### config.mk
export PLATFORM = asap7
export DESIGN_NAME = regfile_read_arbiter_flat
export DESIGN_NICKNAME = d
export VERILOG_FILES = /design/src/rtl/regfile_pkg.sv /design/src/rtl/regfile_read_arbiter_if.sv /design/src/rtl/regfile_read_arbiter_rr.sv /design/src/rtl/regfile_read_arbiter.sv /design/src/flat_wrapper.sv
export SDC_FILE = /design/constraint.sdc
export NUM_CORES = 1
export LEC_CHECK = 0
export ABC_AREA = 1
export ABC_CLOCK_PERIOD_IN_PS = 300
export BUFFER_PORTS_ARGS = -buffer_cell BUFx2_ASAP7_75t_R
export CORE_ASPECT_RATIO = 1.25
export CORE_UTILIZATION = 47
export CORNER = BC
export DETAILED_ROUTE_END_ITERATION = 10
export PLACE_DENSITY = 0.78
export SYNTH_ARGS = -nofsm -noshare
export SYNTH_HDL_FRONTEND = slang
export SYNTH_SLANG_ARGS = --single-unit
### constraint.sdc
# times in ps, capacitances in fF
create_clock -name clk -period 300 [get_ports clk]
set_input_delay 60 -clock clk [delete_from_list [all_inputs] [get_ports clk]]
set_output_delay 60 -clock clk [all_outputs]
set_load 0.5 [all_outputs]
### src/rtl/regfile_pkg.sv
// Shared constants and response record for the register-file read arbiter.
package regfile_pkg;

  localparam int unsigned REG_COUNT = 32;
  localparam int unsigned ADDR_W    = 5;
  localparam int unsigned DATA_W    = 64;
  localparam int unsigned ID_W      = 3;
  localparam logic [ADDR_W-1:0] XZR_ADDR = 5'd31;

  // The id field is sized for the largest supported requester count (8)
  typedef struct packed {
    logic [ID_W-1:0]   id;
    logic [DATA_W-1:0] data1;
    logic [DATA_W-1:0] data2;
  } rsp_t;

endpackage

### src/rtl/regfile_read_arbiter_if.sv
// Request/response bundle between requesters, their consumer and the read arbiter.
interface regfile_read_arbiter_if #(
  parameter int NUM_REQ = 4,
  parameter int DATA_W  = 64,
  parameter int ADDR_W  = 5
);
  localparam int IDW = (NUM_REQ > 1) ? $clog2(NUM_REQ) : 1;

  logic [NUM_REQ-1:0]             req_valid;
  logic [NUM_REQ-1:0]             req_ready;
  logic [NUM_REQ-1:0][ADDR_W-1:0] req_ra1;
  logic [NUM_REQ-1:0][ADDR_W-1:0] req_ra2;
  logic                           rsp_valid;
  logic                           rsp_ready;
  logic [IDW-1:0]                 rsp_id;
  logic [DATA_W-1:0]              rsp_data1;
  logic [DATA_W-1:0]              rsp_data2;

  modport master (
    output req_valid, req_ra1, req_ra2, rsp_ready,
    input  req_ready, rsp_valid, rsp_id, rsp_data1, rsp_data2
  );

  modport slave (
    input  req_valid, req_ra1, req_ra2, rsp_ready,
    output req_ready, rsp_valid, rsp_id, rsp_data1, rsp_data2
  );
endinterface

### src/rtl/regfile_read_arbiter_rr.sv
// Rotating-priority scan: first requester at or after ptr, wrapping at N.
module rr_arbiter #(
  parameter int N  = 4,
  parameter int IW = (N > 1) ? $clog2(N) : 1
) (
  input  logic [N-1:0]  req,
  input  logic [IW-1:0] ptr,
  input  logic          enable,
  output logic [N-1:0]  grant,
  output logic [IW-1:0] grant_idx
);

  logic        found;
  int unsigned idx;

  always_comb begin
    grant     = '0;
    grant_idx = '0;
    found     = 1'b0;
    idx       = 0;
    if (enable) begin
      for (int unsigned k = 0; k < N; k++) begin
        idx = (32'(ptr) + k) % N;
        if (!found && req[idx]) begin
          found      = 1'b1;
          grant[idx] = 1'b1;
          grant_idx  = IW'(idx);
        end
      end
    end
  end

endmodule

### src/rtl/regfile_read_arbiter.sv
// Round-robin sharing of the register file read ports with a one-entry response register.
// Optional write-to-read forwarding is enabled by defining REGFILE_ARB_BYPASS_EN.
module regfile_read_arbiter
  import regfile_pkg::*;
#(
  parameter int NUM_REQ = 4,
  parameter int DATA_W  = 64,
  parameter int ADDR_W  = 5
) (
  input  logic                 clk,
  input  logic                 reset_n,
  regfile_read_arbiter_if.slave bus,
  output logic [ADDR_W-1:0]    rf_readRegister1,
  output logic [ADDR_W-1:0]    rf_readRegister2,
`ifdef REGFILE_ARB_BYPASS_EN
  input  logic                 wr_en,
  input  logic [ADDR_W-1:0]    wr_addr,
  input  logic [DATA_W-1:0]    wr_data,
`endif
  input  logic [DATA_W-1:0]    rf_readData1,
  input  logic [DATA_W-1:0]    rf_readData2
);

  localparam int IDW = (NUM_REQ > 1) ? $clog2(NUM_REQ) : 1;

  logic [NUM_REQ-1:0] grant;
  logic [IDW-1:0]     win_idx;
  logic [IDW-1:0]     rr_ptr;
  logic               rsp_valid_q;
  rsp_t               rsp_q;
  logic               can_accept;
  logic               accept;
  logic [ADDR_W-1:0]  ra1, ra2;
  logic [DATA_W-1:0]  d1, d2;

  assign can_accept = !rsp_valid_q || bus.rsp_ready;

  rr_arbiter #(.N(NUM_REQ), .IW(IDW)) u_arb (
    .req       (bus.req_valid),
    .ptr       (rr_ptr),
    .enable    (can_accept),
    .grant     (grant),
    .grant_idx (win_idx)
  );

  // grant is only ever set on a valid requester, so any grant bit is an accept
  assign accept        = |grant;
  assign bus.req_ready = grant;

  always_comb begin
    ra1 = '0;
    ra2 = '0;
    if (accept) begin
      ra1 = bus.req_ra1[win_idx];
      ra2 = bus.req_ra2[win_idx];
    end
  end

  assign rf_readRegister1 = ra1;
  assign rf_readRegister2 = ra2;

  always_comb begin
    d1 = rf_readData1;
    d2 = rf_readData2;
`ifdef REGFILE_ARB_BYPASS_EN
    if (wr_en && wr_addr == ra1) d1 = wr_data;
    if (wr_en && wr_addr == ra2) d2 = wr_data;
`endif
    if (ra1 == XZR_ADDR) d1 = '0;
    if (ra2 == XZR_ADDR) d2 = '0;
  end

  always_ff @(posedge clk or negedge reset_n) begin
    if (!reset_n) begin
      rsp_valid_q <= 1'b0;
      rsp_q       <= '0;
      rr_ptr      <= '0;
    end else if (accept) begin
      rsp_valid_q <= 1'b1;
      rsp_q.id    <= ID_W'(win_idx);
      rsp_q.data1 <= d1;
      rsp_q.data2 <= d2;
      rr_ptr      <= (win_idx == IDW'(NUM_REQ - 1)) ? '0 : win_idx + 1'b1;
    end else if (bus.rsp_ready) begin
      rsp_valid_q <= 1'b0;
    end
  end

  assign bus.rsp_valid = rsp_valid_q;
  assign bus.rsp_id    = IDW'(rsp_q.id);
  assign bus.rsp_data1 = rsp_q.data1;
  assign bus.rsp_data2 = rsp_q.data2;

endmodule

### src/flat_wrapper.sv
// flat-port wrapper written by rule: the top's interface ports become plain ports
module regfile_read_arbiter_flat import regfile_pkg::*;
#(
  parameter int NUM_REQ = 4,
  parameter int DATA_W  = 64,
  parameter int ADDR_W  = 5
)
  (clk, reset_n, rf_readRegister1, rf_readRegister2, rf_readData1, rf_readData2, bus_req_valid, bus_req_ra1, bus_req_ra2, bus_rsp_ready, bus_req_ready, bus_rsp_valid, bus_rsp_id, bus_rsp_data1, bus_rsp_data2);
  regfile_read_arbiter_if #(.NUM_REQ(NUM_REQ), .DATA_W(DATA_W), .ADDR_W(ADDR_W)) bus_i ();
  input  logic clk;
  input  logic reset_n;
  output logic [ADDR_W-1:0] rf_readRegister1;
  output logic [ADDR_W-1:0] rf_readRegister2;
  input  logic [DATA_W-1:0] rf_readData1;
  input  logic [DATA_W-1:0] rf_readData2;
  input wire logic [$bits(bus_i.req_valid)-1:0] bus_req_valid;
  input wire logic [$bits(bus_i.req_ra1)-1:0] bus_req_ra1;
  input wire logic [$bits(bus_i.req_ra2)-1:0] bus_req_ra2;
  input wire logic [$bits(bus_i.rsp_ready)-1:0] bus_rsp_ready;
  output wire logic [$bits(bus_i.req_ready)-1:0] bus_req_ready;
  output wire logic [$bits(bus_i.rsp_valid)-1:0] bus_rsp_valid;
  output wire logic [$bits(bus_i.rsp_id)-1:0] bus_rsp_id;
  output wire logic [$bits(bus_i.rsp_data1)-1:0] bus_rsp_data1;
  output wire logic [$bits(bus_i.rsp_data2)-1:0] bus_rsp_data2;
  assign bus_i.req_valid = bus_req_valid;
  assign bus_i.req_ra1 = bus_req_ra1;
  assign bus_i.req_ra2 = bus_req_ra2;
  assign bus_i.rsp_ready = bus_rsp_ready;
  assign bus_req_ready = bus_i.req_ready;
  assign bus_rsp_valid = bus_i.rsp_valid;
  assign bus_rsp_id = bus_i.rsp_id;
  assign bus_rsp_data1 = bus_i.rsp_data1;
  assign bus_rsp_data2 = bus_i.rsp_data2;
  regfile_read_arbiter #(.NUM_REQ(NUM_REQ), .DATA_W(DATA_W), .ADDR_W(ADDR_W)) u_core (.clk(clk), .reset_n(reset_n), .bus(bus_i), .rf_readRegister1(rf_readRegister1), .rf_readRegister2(rf_readRegister2), .rf_readData1(rf_readData1), .rf_readData2(rf_readData2));
endmodule
==> results.py, run 1 <==
metrics = {
    "run_status": {
        "status": "finished with violations",
        "violations": "negative setup slack",
    },
    "clock_network": {
        "clk_latency_ps": 62,
        "clk_path_buf_depth": 2,
        "clockRootBuffer": "BUFx4",
        "cts-buffers-inserted": 17,
        "clk_pin_slew_ps": 14,
        "ctsHoldBuffers": 0,
        "cts_tree": "done",
        "clock-sinks": 133,
        "htreeDepth": 4,
    },
    "routing": {
        "dr.pass1.iters": 4,
        "wl_per_cell_um": 1.913,
        "drc": 0,
        "drt_iter0_drc": 111,
        "vias": 9572,
        "ant_nets": 0,
        "viasPerCell": 6.047,
        "dr_wl_m4_um": 398,
        "drt_wl_total_um": 3028,
        "route.m3.wl_um": 1477,
        "drt-m2-wl_um": 972,
    },
    "finish": {
        "layout.nets": 1613,
        "antennaDiodeCount": 0,
        "seq_area_sq_um": 50.42,
        "fill_cells": 1309,
        "drive_above_1_share_pct": 35.98,
        "multiInputGateArea_sq_um": 57.49,
        "area_growth_pct": 40.94,
    },
    "logic_synthesis": {
        "yosysWarnings": 1,
        "synth_area_leaders": "DFFASRHQNx1 42%, NAND2x1 20%, OAI21x1 15%",
        "syn_inst": 904,
        "ys_types": 27,
        "synth_compound_area_share_pct": 17.93,
        "synthArstFlopShare_pct": 100.0,
        "yosysSeqAreaShare_pct": 41.75,
        "yosys_register_bits": 133,
        "synth_xor_area_share_pct": 0.2656,
        "netlist_area_sq_um": 120.8,
        "synth.most_common_cell": "NAND2x1",
        "synth_fa_ha_area_share_pct": 0,
        "yosysTopAreaCell": "DFFASRHQNx1",
        "synth_common_cells": "282 x NAND2x1, 176 x INVx1, 156 x OAI21x1",
        "synthFlopType": "DFFASRHQNx1",
        "avgSynthCellArea_sq_um": 0.1336,
        "yosysTopAreaCellShare_pct": 41.75,
        "synth_comb_area_leader": "simple AND/OR/NAND/NOR gates",
        "yosys.area_share.simple_pct": 27.79,
    },
    "critical_path": {
        "crit_path_start_kind": "flop",
        "arrival_ps": 331,
        "crit_fanout": 8,
        "critical-path-max-stage-delay_ps": 47,
        "cp_cell_sequence": "BUFx6f, INVx4, BUFx3, NAND2x1, AOI21x1, NOR2x1, NAND2x2, OAI21x1, NAND2x2, BUFx6f, NOR3x2, OAI21x1, NAND2x1, AND2x2, BUFx3",
        "endpoint_kind": "primary output",
        "crit_type": "flop to primary output",
        "slowest_stage": "DFFASRHQNx1",
        "crit_required_ps": 240,
    },
    "grt": {
        "grtUsageTotal_pct": 11.45,
        "grt_overflow": 0,
        "grt_max_degree": 52,
        "grt_pass1_vias": 9462,
        "grt_pass1_wl_um": 4728,
    },
    "timing": {
        "fin_crit_ps": 391.0,
        "max_slew_margin_pct": 56.95,
        "finalSetupViolations": 147,
        "setup_tns_ps": -6734,
        "fmax_ghz": 2.558,
        "finalMaxSlewViolations": 0,
        "rsz0062_at_grt": "true",
        "setup_slack_ps": -90.97,
        "post-route-period-util_pct": 130.3,
        "worst_slew_pin_slew_ps": 137.8,
        "fin_worst_skew_ps": 3.285,
        "final-hold-violation-count": 0,
    },
    "die": {
        "die_w_um": 16.34,
        "dieHeight_um": 19.92,
        "start_util_pct": 47.36,
        "core_sq_um": 255.0,
        "row_count": 66,
        "dieArea_sq_um": 325.4,
        "io_pins": 320,
    },
    "placement": {
        "hpwl_um": 2237,
        "port_buffers": 319,
        "routabilityCongestion": 0.5570,
    },
    "hold_path": {
        "hp-class": "input port to flop",
    },
    "run": {
        "drv_cap": 0,
    },
}
cell type report:
type                       instances  area share, %
tap                              132          2.261
tie                              133          3.418
inverter                         180          4.780
multi-input combinational        540          33.78
timing repair buffer             432          22.91
clock buffer                      19          2.064
timing repair inverter             1        0.08566
sequential                       133          29.62
clock inverter                    13          1.079
through the flow:
step | setup WS, ps | area, sq um | hold slack [ps] | instances | utilization [%]
global route | -100.5 | 170.2 | 6.649 | 1583 | 66.75
finish | -90.97 | 170.2 | 9.378 | 1583 | 66.75
CTS | -85.87 | 168.4 | 7.984 | 1579 | 66.05
detailed placement | -37.53 | 155.1 | 47.20 | 1506 | 60.81
floorplan | -19.50 | 126.9 | 43.10 | 1036 | -
global placement | -35.27 | 155.1 | 46.94 | 1506 | 60.81
flip-flops by register name (all words and copies together), names as in the netlist:
register	cells
u_core.bus.rsp_data1	64
u_core.bus.rsp_valid	1
u_core.rr_ptr	2
u_core.bus.rsp_data2	64
u_core.bus.rsp_id	2
worst paths after layout:
check / start / to / slack (ps) / cells after the start
worst max-delay path: u_core.rr_ptr[0] / rf_readRegister2[0] / -91 / 15
worst min-delay path: rf_readData1[32] / u_core.bus.rsp_data1[32] / 9 / 3
worst max register to register: u_core.rr_ptr[0] / u_core.bus.rsp_data2[21] / -59 / 15
worst min register to register: u_core.bus.rsp_id[0] / u_core.bus.rsp_id[0] / 47 / 2
max in group asynchronous: reset_n / u_core.bus.rsp_data2[9] / 209 / 2
min in group asynchronous: reset_n / u_core.rr_ptr[1] / 11 / 1
critical path: cells and delay by family, from the launching register on:
kind / cells / cell delay (ps)
DFF: 1 / 47
buffers and inverters: 5 / 80
and+or+nand+nor: 7 / 96
AOI/OAI and AO/OA: 3 / 38
what timing repair did:
action,in CTS,in global routing
gates cloned,18,0
gates resized for setup,107,19
endpoints found under the setup margin,147,147
setup buffers,24,5
pin swaps,23,14
layout by cell type, fill, tap and decap left out, types with 16 or more instances in the layout:
| master | instances |
|---|---|
| BUFx2 | 313 |
| NAND2x1 | 274 |
| INVx1 | 172 |
| OAI21x1 | 156 |
| DFFASRHQNx1 | 133 |
| TIEHIx1 | 133 |
| BUFx3 | 60 |
| BUFx6f | 42 |
| AOI21x1 | 25 |
| NAND2x2 | 17 |
| BUFx10 | 17 |
| BUFx12f | 16 |
per-layer routing:
layer	part of all wire [%]	global-route usage, %
M2	32	23.79
M3	49	22.96
M4	13	5.348
M5	5.9	4.156
M6	0	0
M7	0	0
cell families (layout without fill, tap and decap cells):
family / count (synthesis) / count (layout)
buf+inv: 232 / 645
simple gates: 349 / 351
xor+xnor: 2 / 2
flops: 133 / 133
other cells: 1 / 133
compound gates: 187 / 187
Power of run 1 is not shown: default switching activity piles up to over one toggle a cycle in this logic, so the estimate is an artifact.
==> run 2, diff against run 1 <==
--- a/config.mk
+++ b/config.mk
@@ -5,14 +5,14 @@
 export SDC_FILE = /design/constraint.sdc
 export NUM_CORES = 1
 export LEC_CHECK = 0
-export ABC_AREA = 1
 export ABC_CLOCK_PERIOD_IN_PS = 300
 export BUFFER_PORTS_ARGS = -buffer_cell BUFx2_ASAP7_75t_R
-export CORE_ASPECT_RATIO = 1.25
-export CORE_UTILIZATION = 47
+export CORE_ASPECT_RATIO = 0.5
+export CORE_UTILIZATION = 48
 export CORNER = BC
 export DETAILED_ROUTE_END_ITERATION = 10
-export PLACE_DENSITY = 0.78
+export GPL_ROUTABILITY_DRIVEN = 0
+export PLACE_DENSITY = 0.79
 export SYNTH_ARGS = -nofsm -noshare
 export SYNTH_HDL_FRONTEND = slang
 export SYNTH_SLANG_ARGS = --single-unit
==> run 2 against run 1 <==
  * The run still ends with negative setup slack unresolved
  * Fmax increased by 20%
  * First-iteration DRC count increased to 2.7 times the previous value
  * Clock skew increased by 2.5 ps
  * Count of clock-buffer cells in the layout increased by 8
  * Sequential cell count unchanged
  * Hold slack improved by 4.2 ps
  * Synthesized cell count decreased by 3.7%
  * Setup slack improved by 65 ps
  * Critical path depth decreased by 7
  * Synthesized area increased by 5.4%
==> results.py, run 2 <==
metrics = {
    "logic_synthesis": {
        "yosysTopAreaCell": "DFFASRHQNx1",
        "yosysTopAreaCellShare_pct": 39.62,
        "ys_types": 25,
        "synth_common_cells": "149 x AO21x1, 138 x INVx1, 136 x AND3x1",
        "avgSynthCellArea_sq_um": 0.1461,
        "syn_inst": 871,
        "synth.most_common_cell": "AO21x1",
        "yosysSeqAreaShare_pct": 39.62,
        "synth_area_leaders": "DFFASRHQNx1 40%, OA31x2 22%, AO21x1 10%",
        "synthArstFlopShare_pct": 100.0,
        "synthFlopType": "DFFASRHQNx1",
        "netlist_area_sq_um": 127.2,
        "yosys_register_bits": 133,
        "yosysWarnings": 1,
    },
    "grt": {
        "grt_max_degree": 108,
        "grt_overflow": 0,
        "grt_pass1_vias": 10080,
        "grtUsageTotal_pct": 11.64,
        "grt_pass1_wl_um": 5001,
    },
    "clock_network": {
        "clk_latency_ps": 59,
        "ctsHoldBuffers": 0,
        "clk_pin_slew_ps": 10,
        "htreeDepth": 4,
        "clock-sinks": 133,
        "cts-buffers-inserted": 17,
        "clk_path_buf_depth": 2,
        "clockRootBuffer": "BUFx8",
        "cts_tree": "done",
    },
    "die": {
        "dieArea_sq_um": 338.2,
        "core_sq_um": 260.3,
        "start_util_pct": 48.89,
        "die_w_um": 25.03,
        "io_pins": 320,
        "dieHeight_um": 13.51,
        "row_count": 42,
    },
    "finish": {
        "fill_cells": 1263,
        "drive_above_1_share_pct": 45.83,
        "fin_area_sq_um": 166.2,
        "antennaDiodeCount": 0,
        "final_cell_mix": "316 x BUFx2, 148 x AO21x1, 136 x INVx1, 136 x AND3x1",
        "area_growth_pct": 30.58,
        "final_common_cell": "BUFx2",
        "layout.nets": 1485,
    },
    "timing": {
        "max_slew_margin_pct": 31.71,
        "final-hold-violation-count": 0,
        "fin_crit_ps": 325.9,
        "fin_worst_skew_ps": 5.749,
        "finalSetupViolations": 11,
        "setup_slack_ps": -25.85,
        "fmax_ghz": 3.069,
        "rsz0062_at_grt": "true",
        "worst_slew_pin_slew_ps": 218.5,
        "post-route-period-util_pct": 108.6,
        "finalMaxSlewViolations": 0,
    },
    "placement": {
        "hpwl_um": 2365,
        "port_buffers": 319,
        "place_area_sq_um": 156.8,
        "place_ws_ps": -0.9005,
    },
    "critical_path": {
        "crit_type": "flop to primary output",
        "critical-path-max-stage-delay_ps": 55,
        "endpoint_kind": "primary output",
        "cp_cell_sequence": "INVx1, OA211x2, OAI21x1, BUFx6f, AND2x2, OR3x1, OA211x2, BUFx2",
        "slowest_stage": "DFFASRHQNx1",
        "critPathBufInv": 3,
        "crit_path_start_kind": "flop",
        "crit_top_cell": "OA211x2",
        "arrival_ps": 266,
        "crit_required_ps": 240,
        "crit_fanout": 10,
        "path_delay_family": "compound AO/OA/AOI/OAI gates",
    },
    "hold_path": {
        "hp-class": "input port to async pin",
    },
    "routing": {
        "viasPerCell": 7.355,
        "ant_nets": 0,
        "drt_iter0_drc": 300,
        "wl_per_cell_um": 2.324,
        "vias": 10330,
        "drc": 0,
        "drt_wl_total_um": 3263,
        "dr.pass1.iters": 4,
    },
    "run_status": {
        "violations": "negative setup slack",
        "status": "finished with violations",
    },
    "power_and_ir_drop": {
        "ir_drop_mv": 7.413,
        "cellLeakagePower_nw": 80.35,
        "powerDensity_nw_per_um2": 19760,
    },
    "run": {
        "drv_cap": 0,
    },
}
==> run 2: changes by cell type after synthesis, sizes merged, moves of 8 or more <==
cell / change
OR3: +8
NAND2: -283
BUF: +43
AND3: +135
AO21: +144
AOI21: -21
INV: -42
NOR2: -22
OA211: +15
NOR3: -18
AND2: +28
OA31: +128
OAI21: -154
==> run 2: final timing paths <==
check,startpoint,end,slack (ps),cells after the start
worst max-delay path,u_core.rr_ptr[1],rf_readRegister1[0],-26,8
worst min-delay path,reset_n,u_core.bus.rsp_data2[14],14,1
worst max register to register,u_core.rr_ptr[1],u_core.bus.rsp_data2[22],5,9
worst min register to register,u_core.bus.rsp_id[0],u_core.bus.rsp_id[0],49,2
max in group asynchronous,reset_n,u_core.bus.rsp_data2[3],190,2
min in group clk,rf_readData2[31],u_core.bus.rsp_data2[31],35,4
==> run 2: final cells by class <==
class / count / area, sq um / share of cell area (%)
Sequential cell: 133 / 50.42 / 30.34
Tie cell: 133 / 5.817 / 3.501
Clock inverter: 2 / 0.1604 / 0.09652
Clock buffer: 27 / 6.765 / 4.072
Multi-Input combinational cell: 505 / 62.84 / 37.82
Timing Repair Buffer: 382 / 31.64 / 19.04
Inverter: 138 / 6.065 / 3.650
Tap cell: 84 / 2.449 / 1.474
==> run 2: report_power, final <==
group	internal, W	leakage (nW)	switching [W]
combinational	0.000754	58.2	0.000803
clock	0.000632	6.72	0.000300
sequential	0.000748	15.4	0.0000467
total	0.00213	80.4	0.00115
==> run 2: repair_timing <==
| action | in CTS | in global routing |
|---|---|---|
| setup endpoints to repair | 13 | 46 |
| pin swaps | 5 | 6 |
| cloned | 4 | 0 |
| hold endpoints to repair | 0 | 0 |
| resized for setup | 20 | 7 |
| setup buffers | 14 | 6 |
==> run 2: cell families (layout without fill, tap and decap cells) <==
logic type	after synthesis	in the layout	synth area share (%)
other cells	1	133	0.03438
buf+inv	233	549	11.24
flops	133	133	39.62
simple gates	193	193	13.28
compound gates	311	312	35.82
==> run 2: routing by layer <==
metal	track usage (%)	wire length [um]	part of all wire, %
M3	24.51	1647	50
M4	2.829	298	9.1
M5	6.114	272	8.3
M6	0	0	0
M2	23.63	1044	32
M7	0	0	0
==> run 2: through the flow <==
| stage | hold WS [ps] | util, % | TNS, ps | power (W) | instances |
|---|---|---|---|---|---|
| final | 13.59 | 63.84 | -234.3 | 0.003284 | 1404 |
| after global routing | 14.12 | 63.84 | -330.0 | 0.003373 | 1404 |
| after CTS | 16.50 | 63.71 | -207.9 | 0.003272 | 1401 |
| after detailed placement | 47.89 | 60.23 | -1.190 | 0.002275 | 1354 |
| after global placement | 48.31 | 60.23 | 0 | 0.002257 | 1354 |
| after floorplan | 43.10 | - | 0 | 0.001895 | 1003 |
No activity file was read; power rests on OpenSTA's default activity.
==> run 3, diff against run 2 <==
--- a/config.mk
+++ b/config.mk
@@ -13,6 +13,7 @@
 export DETAILED_ROUTE_END_ITERATION = 10
 export GPL_ROUTABILITY_DRIVEN = 0
 export PLACE_DENSITY = 0.79
+export REMOVE_ABC_BUFFERS = 1
 export SYNTH_ARGS = -nofsm -noshare
 export SYNTH_HDL_FRONTEND = slang
 export SYNTH_SLANG_ARGS = --single-unit
==> run 3 against run 2 <==
  * The run still ends with negative setup slack unresolved
  * Setup slack lost 2.0 ps
  * Global-route usage shrank 0.18 points
  * First-iteration DRC count shrank 11%
  * Routed wire length is 1.2% lower
  * Critical path depth up 1
  * Highest routed layer unchanged
==> results.py, run 3 (synthesized netlist as in run 2, its figures left out) <==
metrics = {
    "placement": {
        "port_buffers": 319,
        "hpwl_um": 2335,
        "dp.cells": 1347,
    },
    "grt": {
        "grt_overflow": 0,
        "grt_pass1_wl_um": 4911,
        "grt_max_degree": 99,
        "grtUsageTotal_pct": 11.45,
        "grt_pass1_vias": 9977,
    },
    "timing": {
        "fin_worst_skew_ps": 4.357,
        "setup_slack_ps": -27.82,
        "fin_crit_ps": 327.8,
        "fmax_ghz": 3.050,
        "post-route-period-util_pct": 109.3,
        "finalMaxSlewViolations": 0,
        "finalSetupViolations": 11,
        "final-hold-violation-count": 0,
        "max_slew_margin_pct": 34.86,
        "worst_slew_pin_slew_ps": 208.5,
        "rsz0062_at_grt": "true",
    },
    "die": {
        "dieArea_sq_um": 338.2,
        "die_w_um": 25.03,
        "dieHeight_um": 13.51,
        "row_count": 42,
        "io_pins": 320,
        "start_util_pct": 48.89,
        "core_sq_um": 260.3,
    },
    "power_and_ir_drop": {
        "powerDensity_nw_per_um2": 19730,
        "ir_drop_mv": 7.432,
        "p_sw_w": 0.001132,
        "power.clock.fraction_pct": 29.5,
        "power_switching_share_pct": 34.75,
        "cellLeakagePower_nw": 79.30,
        "pwr-share-seq_pct": 24.4,
        "power.internal_w": 0.002125,
        "combPwrFrac_pct": 46.1,
        "total_power_w": 0.003257,
    },
    "routing": {
        "wl_per_cell_um": 2.309,
        "viasPerCell": 7.443,
        "drt_iter0_drc": 267,
        "vias": 10390,
        "dr.pass1.iters": 4,
        "drc": 0,
        "ant_nets": 0,
        "drt_wl_total_um": 3223,
    },
    "finish": {
        "final_common_cell": "BUFx2",
        "layout.nets": 1476,
        "antennaDiodeCount": 0,
        "final_cell_mix": "314 x BUFx2, 148 x AO21x1, 136 x INVx1, 136 x AND3x1",
        "area_growth_pct": 29.75,
        "fill_cells": 1284,
        "final_cells": 1396,
        "drive_above_1_share_pct": 45.35,
    },
    "clock_network": {
        "clk_path_buf_depth": 2,
        "htreeDepth": 4,
        "clockRootBuffer": "BUFx8",
        "clk_latency_ps": 58,
        "cts_tree": "done",
        "clk_pin_slew_ps": 9,
        "clock-sinks": 133,
        "cts-buffers-inserted": 17,
    },
    "run": {
        "drv_cap": 0,
    },
    "run_status": {
        "status": "finished with violations",
        "violations": "negative setup slack",
    },
    "critical_path": {
        "crit_fanout": 6,
        "crit_required_ps": 240,
        "arrival_ps": 268,
        "crit_type": "flop to primary output",
        "r2r_slack_ps": 5,
        "crit_path_start_kind": "flop",
        "timing.rr.start": "u_core.rr_ptr[1]",
        "endpoint_kind": "primary output",
        "timing.rr.end": "u_core.bus.rsp_data1[47]",
        "worst_r2r_path_depth": 11,
    },
    "hold_path": {
        "hp-class": "input port to async pin",
    },
}
run 3: cell count changes in the layout (fill, tap and decap cells not counted), sizes merged:
| cell | change |
|---|---|
| BUF | -8 |
| OA21 | +1 |
| INV | -1 |
run 3: timing repair:
item / CTS / global route
cloned: 4 / 1
resized for setup: 15 / 12
pin swaps: 8 / 7
setup endpoints to repair: 14 / 14
hold buffers: 0 / 0
setup buffers: 14 / 1
run 3: worst max-delay path: stages, from the launching register on:
cell,delay [ps]
DFFASRHQNx1,45
BUFx6f,19
NAND2x1,7
OA211x2,26
OAI21x1,17
BUFx3,21
AND2x4,15
OR3x1,19
OA211x2,25
BUFx3,13
run 3: stage by stage:
step / setup WS [ps] / area [sq um] / utilization (%) / hold slack (ps) / setup TNS, ps
finish: -27.82 / 165.1 / 63.43 / 3.900 / -282.0
global route: -33.64 / 165.1 / 63.43 / 4.377 / -331.3
CTS: -24.57 / 164.5 / 63.20 / 6.164 / -230.5
detailed placement: -1.705 / 155.4 / 59.70 / 47.76 / -10.19
global placement: -0.2422 / 155.4 / 59.70 / 48.29 / -0.6243
floorplan: -615.9 / 124.7 / - / 43.10 / -82259
run 3: power by group through the flow:
stage | registers, W | clock network, W | logic [W]
final | 0.000793 | 0.000962 | 0.00150
after global routing | 0.000799 | 0.000991 | 0.00156
after CTS | 0.000794 | 0.000970 | 0.00148
after global placement | 0.000808 | 0 | 0.00140
after floorplan | 0.000802 | 0 | 0.000938
after detailed placement | 0.000810 | 0 | 0.00141
run 3: how the worst max path moves through the flow:
stage | start | to | slack [ps] | cells after the start
finish | u_core.rr_ptr[1] | rf_readRegister1[2] | -28 | 9
global route | u_core.rr_ptr[1] | rf_readRegister1[2] | -34 | 9
CTS | u_core.rr_ptr[1] | rf_readRegister1[2] | -25 | 8
detailed placement | bus_rsp_ready | rf_readRegister1[2] | -2 | 8
global placement | bus_rsp_ready | rf_readRegister1[4] | -0.2 | 8
floorplan | bus_req_valid[3] | rf_readRegister1[1] | -616 | 4
run 3: layout make-up:
type,instances,area [sq um],area share (%)
clock buffer,29,7.130,4.319
tap,84,2.449,1.484
timing repair buffer,372,29.96,18.15
inverter,138,6.065,3.674
tie,133,5.817,3.524
clock inverter,1,0.07290,0.04416
multi-input combinational,506,63.18,38.27
sequential,133,50.42,30.54
run 3: routing by layer:
layer	up-vias	wire, um	GRT usage, %
M2	5481	967	22.45
M6	0	0	0
M7	-	0	0
M1	3733	-	-
M5	0	285	5.890
M3	871	1649	24.61
M4	306	321	3.153
